$ cat src/rtl/if_prefetch_pkg.sv
// if_prefetch_pkg: shared fetch widths, PC step, default queue depth and queue entry type
`ifndef PC_LENGTH
`define PC_LENGTH 32
`endif
`ifndef INST_LENGTH
`define INST_LENGTH 32
`endif
`ifndef PC_STEP
`define PC_STEP 4
`endif
`ifndef IFQ_DEPTH
`define IFQ_DEPTH 4
`endif
package if_prefetch_pkg;
  localparam int PC_W = `PC_LENGTH;
  localparam int INST_W = `INST_LENGTH;
  localparam logic [PC_W-1:0] PC_INC = PC_W'(`PC_STEP);
  localparam int IFQ_DEPTH = `IFQ_DEPTH;
  typedef struct packed {
    logic [INST_W-1:0] inst;
    logic [PC_W-1:0] pc;
  } ifqEntry_t;
endpackage

$ cat src/rtl/if_prefetch_fifo.sv
// ifq_fifo: synchronous FIFO with push, pop, clear, occupancy count and combinational zeroed-when-empty head
module ifq_fifo #(
  parameter int DEPTH = 4,
  parameter int W = 64
) (
  input  logic                         clk,
  input  logic                         rst,
  input  logic                         push,
  input  logic                         pop,
  input  logic                         clear,
  input  logic [W-1:0]                 din,
  output logic [W-1:0]                 head,
  output logic [$clog2(DEPTH+1)-1:0]   count
);
  localparam int AW = $clog2(DEPTH);
  localparam int CW = $clog2(DEPTH+1);
  localparam logic [CW-1:0] FULL = CW'(DEPTH);
  logic [W-1:0] mem [DEPTH];
  logic [AW-1:0] rdPtr, wrPtr;
  logic doPush, doPop;
  assign doPop = pop && count != '0;
  assign doPush = push && (count != FULL || doPop);
  assign head = count != '0 ? mem[rdPtr] : '0;
  always_ff @(posedge clk) begin
    if (rst || clear) begin
      rdPtr <= '0;
      wrPtr <= '0;
      count <= '0;
    end else begin
      if (doPush) wrPtr <= wrPtr + 1'b1;
      if (doPop) rdPtr <= rdPtr + 1'b1;
      count <= count + CW'(doPush) - CW'(doPop);
    end
  end
  always_ff @(posedge clk)
    if (doPush) mem[wrPtr] <= din;
  a_noOverflow: assert property (@(posedge clk) disable iff (rst || clear) !(push && count == FULL && !doPop));
endmodule

$ cat src/rtl/if_prefetch.sv
// if_prefetch: credit-based instruction prefetch into a queue for decode; IFQ_REDIRECT_EN adds flush/redirect ports
module if_prefetch import if_prefetch_pkg::*; #(
  parameter int DEPTH = IFQ_DEPTH,
  parameter logic [PC_W-1:0] RST_PC = '0
) (
  input  logic              clk,
  input  logic              rst,
  output logic [PC_W-1:0]   pc,
  output logic              romCe,
  input  logic [INST_W-1:0] inst,
  output logic [INST_W-1:0] instOut,
  output logic [PC_W-1:0]   instPc,
  output logic              instValid,
  input  logic              instReady
`ifdef IFQ_REDIRECT_EN
  ,
  input  logic              redirect,
  input  logic [PC_W-1:0]   redirectPc
`endif
);
  localparam int CW = $clog2(DEPTH+1);
  logic flush;
  logic [PC_W-1:0] flushPc;
`ifdef IFQ_REDIRECT_EN
  assign flush = redirect;
  assign flushPc = redirectPc & ~PC_W'(3);
`else
  assign flush = 1'b0;
  assign flushPc = RST_PC;
`endif
  logic pend, pop, credit;
  logic [PC_W-1:0] issuedPc;
  logic [CW-1:0] count;
  ifqEntry_t head, pushEntry;
  assign instValid = count != '0 && !flush;
  assign pop = instValid && instReady;
  assign instOut = head.inst;
  assign instPc = head.pc;
  assign pushEntry = '{inst: inst, pc: issuedPc};
  // queued + in flight + issuing now + the next fetch must fit after this pop
  assign credit = int'(count) + int'(pend) + int'(romCe) < DEPTH + int'(pop);
  always_ff @(posedge clk) begin
    if (rst) begin
      pc <= RST_PC;
      romCe <= 1'b0;
      pend <= 1'b0;
      issuedPc <= '0;
    end else begin
      pc <= flush ? flushPc : romCe ? pc + PC_INC : pc;
      romCe <= flush || credit;
      pend <= romCe && !flush;
      if (romCe) issuedPc <= pc;
    end
  end
  ifq_fifo #(.DEPTH(DEPTH), .W($bits(ifqEntry_t))) u_fifo (
    .clk(clk),
    .rst(rst),
    .push(pend && !flush),
    .pop(pop),
    .clear(flush),
    .din(pushEntry),
    .head(head),
    .count(count)
  );
endmodule

$ cat config.mk
export PLATFORM = ihp-sg13g2
export DESIGN_NAME = if_prefetch
export DESIGN_NICKNAME = d
export VERILOG_FILES = /design/src/rtl/if_prefetch_pkg.sv /design/src/rtl/if_prefetch_fifo.sv /design/src/rtl/if_prefetch.sv
export SDC_FILE = /design/constraint.sdc
export NUM_CORES = 1
export LEC_CHECK = 0
export BUFFER_PORTS_ARGS = -buffer_cell sg13g2_buf_2
export CAP_MARGIN = 5
export CORE_MARGIN = 25
export CORE_UTILIZATION = 55
export CTS_CLUSTER_DIAMETER = 200
export CTS_CLUSTER_SIZE = 8
export DETAILED_ROUTE_END_ITERATION = 7
export HOLD_SLACK_MARGIN = 0.05
export PLACE_DENSITY = 0.77
export RECOVER_POWER = 50
export SLEW_MARGIN = 15
export SYNTH_ARGS = -nofsm -noshare
export SYNTH_HDL_FRONTEND = slang
export SYNTH_SLANG_ARGS = --single-unit
export TNS_END_PERCENT = 100
$ cat constraint.sdc
create_clock -name clk -period 1.2 [get_ports clk]
set_input_delay 0.06 -clock clk [delete_from_list [all_inputs] [get_ports clk]]
set_output_delay 0.06 -clock clk [all_outputs]
set_load 0.05 [all_outputs]
# Yosys cells after proc, flatten, opt, wreduce, memory -nomap -nowiden
# Memory sizes are Yosys's and may differ from the RTL's. A register that Yosys moved wholly into a read port is not among the register bits.
# Cells that the tools add are included.
# totals
register_bits,73
latch_bits,0
ram_bits,256
mem_bits_ro,0
inputBits,35
output_inout_bits,98
wordCells,28
memories,1
# op_classes
addsub,8
mul,0
n_div,0
n_lt_le_gt_ge,1
eq_ne,1
shifts,0
muxes,5
n_bitwise,0
n_reduce_logical,5
# memory_table
name,depth,width,read_ports,rd_ports_with_merged_regs,write_ports,line,text
u_fifo.mem,4,64,1,1,1,if_prefetch_fifo.sv:18,logic [W-1:0] mem [DEPTH];
# ops
operator,n
64-bit 2-to-1 mux,1
"32-bit by 3-bit adder with 32-bit output, second input constant",1
4-bit by 1-bit adder with 5-bit output,1
5-bit by 4-bit less-than comparator with 1-bit output,1
"2-bit by 1-bit adder with 2-bit output, second input constant",2
3-bit by 1-bit adder with 4-bit output,1
"3-bit by 1-bit adder with 4-bit output, first input constant",1
2-bit 2-to-1 mux,2
3-bit by 1-bit adder with 3-bit output,1
1-bit logical AND,3
"3-bit != test, second input constant",1
3-bit nonzero test,1
3-bit by 1-bit subtractor with 3-bit output,1
1-bit 2-to-1 mux,2
1-bit logical OR,1

# Depth between registers and ports, before layout
# Gate-level depths: netlist of the first run.
# depth
word_depth,7
mapped_depth,8
mapped_depth_nobuf,4

# By module
# Synthesis of the first run repeated with hierarchy kept, for this count alone.
# unflattened
cells_unflattened,1074
hier_area_um2,27560.7
# modules_own_cells
module,instances,cells_per_inst,area_per_inst_um2,seq_area_each_um2
ifq_fifo,1,750,21997.8,12982.0
if_prefetch,1,324,5563.0,3037.3

# Least setup slack after synthesis of the first run
# OpenSTA, ideal clock, no wires.
# synth_timing
path_type,register to register
from,register pc[5]
to,register pc[31]
arrival_ns,1.193
required_time_ns,1.078
path_slack_ns,-0.115
path_stages_with_launch,8
path_buffers,3
path_cell_list,dfrbpq_1 buf_8 and4_1 buf_8 nand4_1 buf_4 nor3_2 mux2_1
# synth_between
elab_chain_len,1
# synth_rtl
element,line,text
"start, declared",if_prefetch.sv:8,"output logic [PC_W-1:0] pc,"
"start signal, assigned",if_prefetch.sv:49,pc <= flush ? flushPc : romCe ? pc + PC_INC : pc;
32-bit by 3-bit adder with 32-bit output,if_prefetch.sv:49,
# Every way passes these cells.
# A chain may end at the register's enable or synchronous reset.

==> impl_metrics.toml, run 1 <==
[synth]
synth.distinct_cells = 36
synth.avg_cell_area_um2 = 25.8
yosys.area.top_type = "dfrbpq_1"
syn_area_mm2 = 0.0273
seq_area_frac_synth_pct = 57.2
synthCells = 1059
ys_seq_elements = 319
yosys_warnings = 1
yosys-top-cells-area = "dfrbpq_1, mux2_1, mux4_1"
synth.top_cell.area_share_pct = 57.2

[drt]
drc = 0
postRouteAntennaNets = 0
routed_via_density = 5.56
drtPass1Iterations = 4
routed_wirelength_um = 48000
num_vias = 9284
drt-initial-drc-count = 367
wire_per_inst_um = 28.8

[critical_path]
end_kind = "primary output"
critPathLaunchType = "flop"
cp_top_family = "buffers and inverters"
ff2ff_path_depth = 7
crit_buf_inv = 4
rr_endpoint = "u_fifo.mem[1][18]"
r2r_slack_ps = -80
cp_slowest_cell = "mux4_1"
critPathMostFrequentCell = "buf_16"
slowest_delay_ps = 260
required_ps = 1140
cp_max_fo = 8
path_cells = "buf_16 -> buf_16 -> buf_16 -> mux4_1 -> and2_2 -> buf_8"
r2r-start = "u_fifo.count[1]"
cp_data_arrival_time_ps = 1280
path_class = "reg2out"

[run_status]
status = "finished with violations"
violations = "negative setup slack"

[floorplan]
placementRows = 58
die-area_mm2 = 0.0744
num_io_pins = 133
n_tap_cell = 0
core_mm2 = 0.0487
initial_core_util_pct = 56.0
die_h_um = 273
die_w_um = 273

[place]
place_area_mm2 = 0.0309
gp_congestion = 0.499
io_buffer_count = 128
dp.final_hpwl_um = 34000

[cells_and_area]
final_cell_area_mm2 = 0.0356
num_antenna_cells = 0
area_delta_synth_final_pct = 30.4
drive_gt1_share_pct = 17.4
final_nets = 1706

[timing]
rsz0062_at_grt = "true"
drv_fanout = 0
timing.final.crit_period_ps = 1340
fin_tns_setup_ps = -6940
worst_slack_ps = -143
slew_headroom_pct = 88.3
tightest_slew_ps = 294
finalHoldViolCount = 0
setup_viol = 191
period_share_pct = 112
drv_slew = 0
max_freq_mhz = 745
skew_ps = 7.30

[hold_path]
hold_depth = 3
hold_class = "in2reg"
whs_endpoint = "pend"
hold_start = "rst"

[global_routing]
antenna_found_initial = 0
grt_pass1_wl_um = 72000
grt_max_degree = 9
grt_overflow = 0
grt_pass1_vias = 10100
grt.total_usage_pct = 8.18

[clocking]
insertion_delay_ps = 300
cts_buffers = 49
clockBufferDepth = 3
htreeDepth = 3
cts.clk_slew.worst_paths_ps = 30
root_buffer = "buf_8"
cts_tree = "built"
clock_sink_count = 319

[power_and_ir_drop]
ir_drop_v = 0.0117
p_leak_nw = 1150
power_density_mw_per_mm2 = 748

[run]
maxCapViolCount = 0
==> cells in the final DEF, fill, tap and decap left out, types with 2 or more instances in the layout <==
cell / n
tiehi: 319
dfrbpq_1: 305
mux2_1: 257
buf_1: 102
buf_8: 97
buf_16: 66
mux4_1: 62
buf_2: 56
and2_1: 51
a21oi_1: 47
nand2_1: 42
nand2b_1: 32
dlygate4sd3_1: 32
nor2_1: 29
buf_4: 29
and2_2: 14
dfrbpq_2: 14
nor2b_1: 13
nand4_1: 11
xor2_1: 10
inv_1: 10
o21ai_1: 10
or3_1: 9
nand3_1: 8
nor3_2: 8
and3_1: 7
xnor2_1: 6
nor3_1: 5
tielo: 4
and4_2: 3
nor4_1: 3
nand3b_1: 2
==> worst max path at each step <==
stage	to	slack, ps	cells past startpoint
floorplan	pc[31]	2	5
global placement	u_fifo.mem[0][6]	30	6
detailed placement	u_fifo.mem[0][7]	20	6
CTS	instOut[4]	-120	7
global route	instOut[14]	-210	6
finish	instOut[14]	-140	6
==> cells by family after synthesis <==
group	share of synthesized area, %
AO/OA/AOI/OAI	2.00
XOR/XNOR	0.851
buffers and inverters	5.97
flip-flops	57.2
multiplexers	25.7
other	0.0532
AND/OR/NAND/NOR	8.16
==> where the power goes <==
part	internal [W]	switching, W
sequential	0.0156	0.000326
clock	0.00538	0.00295
combinational	0.00149	0.000931
total	0.0224	0.00421
==> state kept, by name, summed over array words and instances, names as in the netlist, named ones only <==
name and flops:
u_fifo.count 3, romCe 1, u_fifo.mem 248, pend 1, issuedPc 30, u_fifo.wrPtr 2
pc 30, u_fifo.rdPtr 2
==> cell type report <==
cell class                 count  area (um2)
clock buffer                  49        2030
clock inverter                 1        5.44
fill                        1920       13100
inverter                       9        49.0
multi-input combinational    636       10100
sequential                   319       15700
tie                          323        2340
timing repair buffer         333        5450
==> stage by stage <==
stage | std cells | utilization, % | hold WS [ps] | worst slack, ps | power, W
6_report | 1670 | 73.1 | 77.6 | -143 | 0.0266
5_1_grt | 1670 | 73.1 | 74.1 | -210 | 0.0273
4_1_cts | 1644 | 71.3 | 53.4 | -124 | 0.0265
3_5_place_dp | 1554 | 63.3 | 278 | 17.7 | 0.0179
3_3_place_gp | 1554 | 63.3 | 278 | 34.2 | 0.0178
2_1_floorplan | 1380 | - | 189 | 2.06 | 0.0174
==> Yosys cell counts, drive strengths merged <==
cell,n
dfrbpq,319
mux2,257
buf,93
and2,65
mux4,62
a21oi,47
nand2,43
nand2b,32
nor2,29
nor2b,14
nor3,13
nand4,11
o21ai,10
xor2,10
inv,9
or3,9
and3,8
nand3,8
xnor2,6
and4,4
nor4,3
nand3b,2
a21o,1
a22oi,1
or2,1
tiehi,1
tielo,1
==> what timing repair did <==
item | 4_1_cts | 5_1_grt
hold buffers | 32 | 0
gates resized for setup | 169 | 85
pin swaps | 13 | 23
endpoints found under the hold margin | 128 | 0
setup endpoints to repair | 65 | 202
setup buffers | 8 | 26
==> worst min-delay path, cell delays in order <==
cell and delay, ps:
buf_2 90, buf_2 140, nor2b_1 40
==> layer usage <==
layer | track usage, % | vias up | wire (um)
Metal5 | 0 | - | 0
Metal4 | 0 | 0 | 275
Metal3 | 12.8 | 77 | 19900
Metal2 | 20.7 | 4217 | 27900
Metal1 | - | 4990 | -
No activity file was read; power rests on OpenSTA's default activity.
==> run 2, diff against run 1 <==
- ABC_AREA: not set -> 1
==> run 2 against run 1 <==
Die area decreased by 1.4%. Count of clock-buffer cells in the layout unchanged. Worst setup slack got worse by 92 ps. Combinational power increased by 52%. Core utilization increased by 8.9 points. Sequential power increased by 4%. Via count increased by 52%. The flow still finishes with violations (negative setup slack).
==> impl_metrics.toml, run 2 <==
[place]
dp.final_hpwl_um = 40300
gp_congestion = 0.511
dp.cells = 2295
place_ws_ps = -128
place_area_mm2 = 0.0324
io_buffer_count = 128

[cells_and_area]
regArea_mm2 = 0.0157
fillers = 1617
final_cell_area_mm2 = 0.0396
layout.cells.non_filler = 2433
final_nets = 2469
drive_gt1_share_pct = 21.7
regMostFlops = "u_fifo.mem"
largest_register_ffs = 248
reg_top3 = "u_fifo.mem x248, issuedPc x30, pc x30"
final_common_cell = "o21ai_1"
num_antenna_cells = 0
multi_input_area_mm2 = 0.00967
area_delta_synth_final_pct = 47.6
final_cell_mix = "o21ai_1, tiehi, dfrbpq_1, inv_1, nand2_1"

[global_routing]
grt_overflow = 0
grt_max_degree = 9
grt.total_usage_pct = 10.0
grt_pass1_wl_um = 88500
grt_pass1_vias = 13300
antenna_found_initial = 0

[synth]
ys_seq_elements = 319
synthCells = 1700
synth.distinct_cells = 26
synth_ff_type = "dfrbpq_1"
yosys.area.top_type = "dfrbpq_1"
synth.avg_cell_area_um2 = 15.8
yosys-top-cells-area = "dfrbpq_1, o21ai_1, nand2_1"
synth_commonest_cells = "o21ai_1, dfrbpq_1, nand2_1"
synth_most_common_cell = "o21ai_1"
yosys_warnings = 1
synth.top_cell.area_share_pct = 58.2
syn_area_mm2 = 0.0268
seq_area_frac_synth_pct = 58.2

[timing]
rsz0062_at_grt = "true"
drv_slew = 0
tightest_slew_ps = 253
worst_slack_ps = -234
period_share_pct = 120
drv_fanout = 0
slew_headroom_pct = 89.9
setup_viol = 303
timing.final.crit_period_ps = 1430
max_freq_mhz = 697
finalHoldViolCount = 0
skew_ps = 11.5

[drt]
drt-initial-drc-count = 931
routed_via_density = 5.79
drtPass1Iterations = 5
postRouteAntennaNets = 0
drc = 0
num_vias = 14100
routed_wirelength_um = 64400
wire_per_inst_um = 26.5

[critical_path]
path_class = "reg2reg"
r2r-start = "u_fifo.count[1]"
required_ps = 1340
cp_data_arrival_time_ps = 1580
end_kind = "flop"
critPathLaunchType = "flop"
r2r_slack_ps = -230
ff2ff_path_depth = 12
rr_endpoint = "u_fifo.mem[0][60]"
cp_max_fo = 8

[clocking]
cts_tree = "built"
insertion_delay_ps = 310
cts.clk_slew.worst_paths_ps = 30
root_buffer = "buf_8"
cts_buffers = 49
clock_sink_count = 319
htreeDepth = 3
clockBufferDepth = 3

[floorplan]
num_io_pins = 133
die_h_um = 271
die_w_um = 271
die-area_mm2 = 0.0734
initial_core_util_pct = 55.6
n_tap_cell = 0
core_mm2 = 0.0483
placementRows = 58

[run_status]
violations = "negative setup slack"
status = "finished with violations"

[power_and_ir_drop]
p_leak_nw = 976
power_density_mw_per_mm2 = 724
ir_drop_v = 0.0306

[run]
maxCapViolCount = 0

[hold_path]
whs_endpoint = "u_fifo.count[0]"
hold_start = "instReady"
hold_depth = 5
hold_class = "in2reg"
==> run 2: cell count changes in the layout (fill, tap and decap cells not counted), sizes merged, moves of 32 or more <==
cell,delta
nand2b,-32
a21oi,+115
nand2,+239
and2,-62
mux2,-257
a21o,+62
mux4,-62
inv,+226
o21ai,+392
buf,+151
==> run 2: worst max path at each step <==
stage | slack, ps | depth (start not counted) | startpoint | endpoint
after CTS | -110 | 7 | flop | instOut[7]
after floorplan | -290 | 10 | pc[4] | pc[24]
after global routing | -300 | 12 | u_fifo.count[1] | u_fifo.mem[0][60]
final | -230 | 12 | u_fifo.count[1] | u_fifo.mem[0][60]
after global placement | -120 | 10 | pc[11] | pc[29]
after detailed placement | -130 | 10 | pc[10] | pc[29]
==> run 2: report_power, final <==
part           internal (W)  switching, W
sequential           0.0161      0.000442
combinational       0.00164       0.00202
clock               0.00538       0.00302
total                0.0232       0.00549
==> run 2: logic make-up after synthesis <==
group,synth area share [%]
AOI/OAI and AO/OA,22.2
DFF,58.2
and+or+nand+nor,11.4
buffers and inverters,8.18
other,0.0541
==> run 2: critical path, cell delays in order (launching register included) <==
cell and delay [ps]:
dfrbpq_1 190, inv_1 60, nand4_1 130, nand2_2 70, buf_1 80, inv_2 40, nand3_1 50, buf_1 180
buf_8 140, buf_16 80, buf_8 80, nand2_1 80, o21ai_1 100
==> run 2: layer usage <==
| metal | track usage, % | wire, um |
|---|---|---|
| Metal5 | 0 | 8 |
| Metal4 | 0.171 | 3450 |
| Metal3 | 14.4 | 24600 |
| Metal2 | 26.8 | 36400 |
==> run 2: timing repair <==
item / in CTS / in global routing
setup endpoints to repair: 157 / 268
endpoints found under the hold margin: 132 / 0
pin swaps: 53 / 77
cloned: 0 / 0
hold buffers: 33 / 0
setup buffers: 18 / 48
gates resized for setup: 340 / 249
==> run 2: area by class of cell <==
cell class	count	share of cell area, %
clock buffers	49	5.12
clock inverters	1	0.0137
inverters	235	3.31
multi-input cells	1021	24.4
flip-flops and latches	319	39.6
tie cells	323	5.92
repair buffers	485	21.7
==> run 2: metrics by stage <==
| stage | hold WS [ps] | total power [W] | setup TNS, ps | utilization, % |
|---|---|---|---|---|
| finish | 167 | 0.0287 | -23500 | 82.0 |
| global route | 170 | 0.0294 | -48350 | 82.0 |
| CTS | 66.5 | 0.0281 | -4480 | 77.4 |
| detailed placement | 244 | 0.0191 | -2140 | 67.0 |
| global placement | 240 | 0.0190 | -848 | 67.0 |
| floorplan | 159 | 0.0182 | -2000 | - |
==> run 3, diff against run 2 <==
==> constraint.sdc (replaced) <==
create_clock -name clk -period 1.8 [get_ports clk]
set_input_delay 0.09 -clock clk [delete_from_list [all_inputs] [get_ports clk]]
set_output_delay 0.09 -clock clk [all_outputs]
set_load 0.02 [all_outputs]
==> run 3 against run 2 <==
The flow now finishes without violations. Clock skew is 1.1 ps lower. Global-route usage down 0.97 points. Power down 37%. Sequential share of layout area grew 7.1 points. Final cell count fell by 5.0%. Die area stayed put. Critical path type unchanged.
==> impl_metrics.toml, run 3 (same netlist as run 2, synthesis figures left out) <==
[drt]
routed_wirelength_um = 50900
metal2Wirelength_um = 27500
routed-wl-metal3_um = 21900
dr_wl_metal4_um = 1460
drt-initial-drc-count = 606
drc = 0
highest_layer = "Metal4"
num_vias = 12500
wire_per_inst_um = 22.0
drtPass1Iterations = 4
routed_via_density = 5.43
postRouteAntennaNets = 0

[place]
gp_congestion = 0.521
place_area_mm2 = 0.0310
dp.final_hpwl_um = 39500
io_buffer_count = 128

[cells_and_area]
final_cell_mix = "o21ai_1, tiehi, dfrbpq_1, nand2_1, inv_1"
regMostFlops = "u_fifo.mem"
reg_top3 = "u_fifo.mem x248, issuedPc x30, pc x30"
final_cell_area_mm2 = 0.0335
final_common_cell = "o21ai_1"
final_util_pct = 69.3
num_antenna_cells = 0
largest_register_ffs = 248
final_nets = 2347
area_delta_synth_final_pct = 24.7
drive_gt1_share_pct = 7.53

[critical_path]
slowest_delay_ps = 330
end_kind = "flop"
cp_max_fo = 6
path_class = "reg2reg"
cp_data_arrival_time_ps = 1850
cp_slowest_cell = "nand4_1"
required_ps = 1970
critPathLaunchType = "flop"
path_cells = "nand2_2 -> nor2_2 -> nand3_1 -> nor3_2 -> nand4_1 -> nor2_2 -> inv_4 -> nor3_2 -> nor2_1 -> nor3_1"

[run]
maxCapViolCount = 0

[floorplan]
die-area_mm2 = 0.0734
num_io_pins = 133
core_mm2 = 0.0483
die_w_um = 271
n_tap_cell = 0
placementRows = 58
die_h_um = 271
initial_core_util_pct = 55.6

[global_routing]
grt_overflow = 0
grt.total_usage_pct = 9.04
grt_max_degree = 9
grt_pass1_vias = 12800
grt_pass1_wl_um = 80900
antenna_found_initial = 0

[timing]
drv_fanout = 0
tightest_slew_ps = 304
period_share_pct = 93.2
rsz0062_at_grt = "false"
max_freq_mhz = 596
timing.final.crit_period_ps = 1680
slew_headroom_pct = 87.9
fin_tns_setup_ps = 0
finalHoldViolCount = 0
skew_ps = 10.5
drv_slew = 0
setup_viol = 0

[clocking]
clockBufferDepth = 3
cts_buffers = 49
cts_setup_buffers = 0
cts.clk_slew.worst_paths_ps = 20
cts_tree = "built"
root_buffer = "buf_8"
insertion_delay_ps = 310
htreeDepth = 3
clock_sink_count = 319

[power_and_ir_drop]
ir_drop_v = 0.0235
p_leak_nw = 1120
power_density_mw_per_mm2 = 540
finalPower_w = 0.0181

[hold_path]
hold_class = "in2reg"

[run_status]
status = "completed"
## run 3: changes by cell type in the layout (fill, tap and decap cells not counted), sizes merged
cell  before  now
buf      501  379
## run 3: final timing paths
| path | from | to | slack (ps) | cells past startpoint |
|---|---|---|---|---|
| min reg2reg | u_fifo.mem[2][3] | u_fifo.mem[2][3] | 290 | 2 |
| max reg2reg | pc[4] | pc[21] | 120 | 10 |
| min | instReady | u_fifo.count[0] | 110 | 4 |
| max | pc[4] | pc[21] | 120 | 10 |
## run 3: worst max-delay path, delay by kind of cell (launching register included)
family	cells	cell delay (ps)
buf+inv	1	60
flops	1	220
simple gates	9	1270
## run 3: cell type report
class	count	area, um2
clock buffers	49	2030
clock inverters	1	5.44
fillers	2301	14800
inverters	235	1290
multi-input cells	1021	9000
flip-flops and latches	319	15600
tie cells	323	2340
repair buffers	363	3180
## run 3: where the power goes
part | total (W) | internal, W | switching [W]
logic | 0.00150 | 0.000562 | 0.000939
registers | 0.0110 | 0.0108 | 0.000263
clock network | 0.00555 | 0.00359 | 0.00196
total | 0.0181 | 0.0149 | 0.00316
## run 3: per-stage QoR
stage	setup slack, ps	std cells	hold slack (ps)
after floorplan	343	2021	189
after global placement	262	2228	271
after detailed placement	148	2228	269
after CTS	55.0	2311	75.2
after global routing	1.56	2311	80.5
final	123	2311	110
## run 3: routing by layer
metal   track usage, %  vias to the layer above
Metal5               0                        -
Metal4           0.224                        0
Metal3            14.1                      247
Metal2            22.7                     5579
Metal1               -                     6723
## run 3: what timing repair did
action | CTS | global route
hold endpoints to repair | 130 | 0
gates resized for setup | 0 | 3
hold buffers | 33 | 0
setup endpoints to repair | 0 | 8
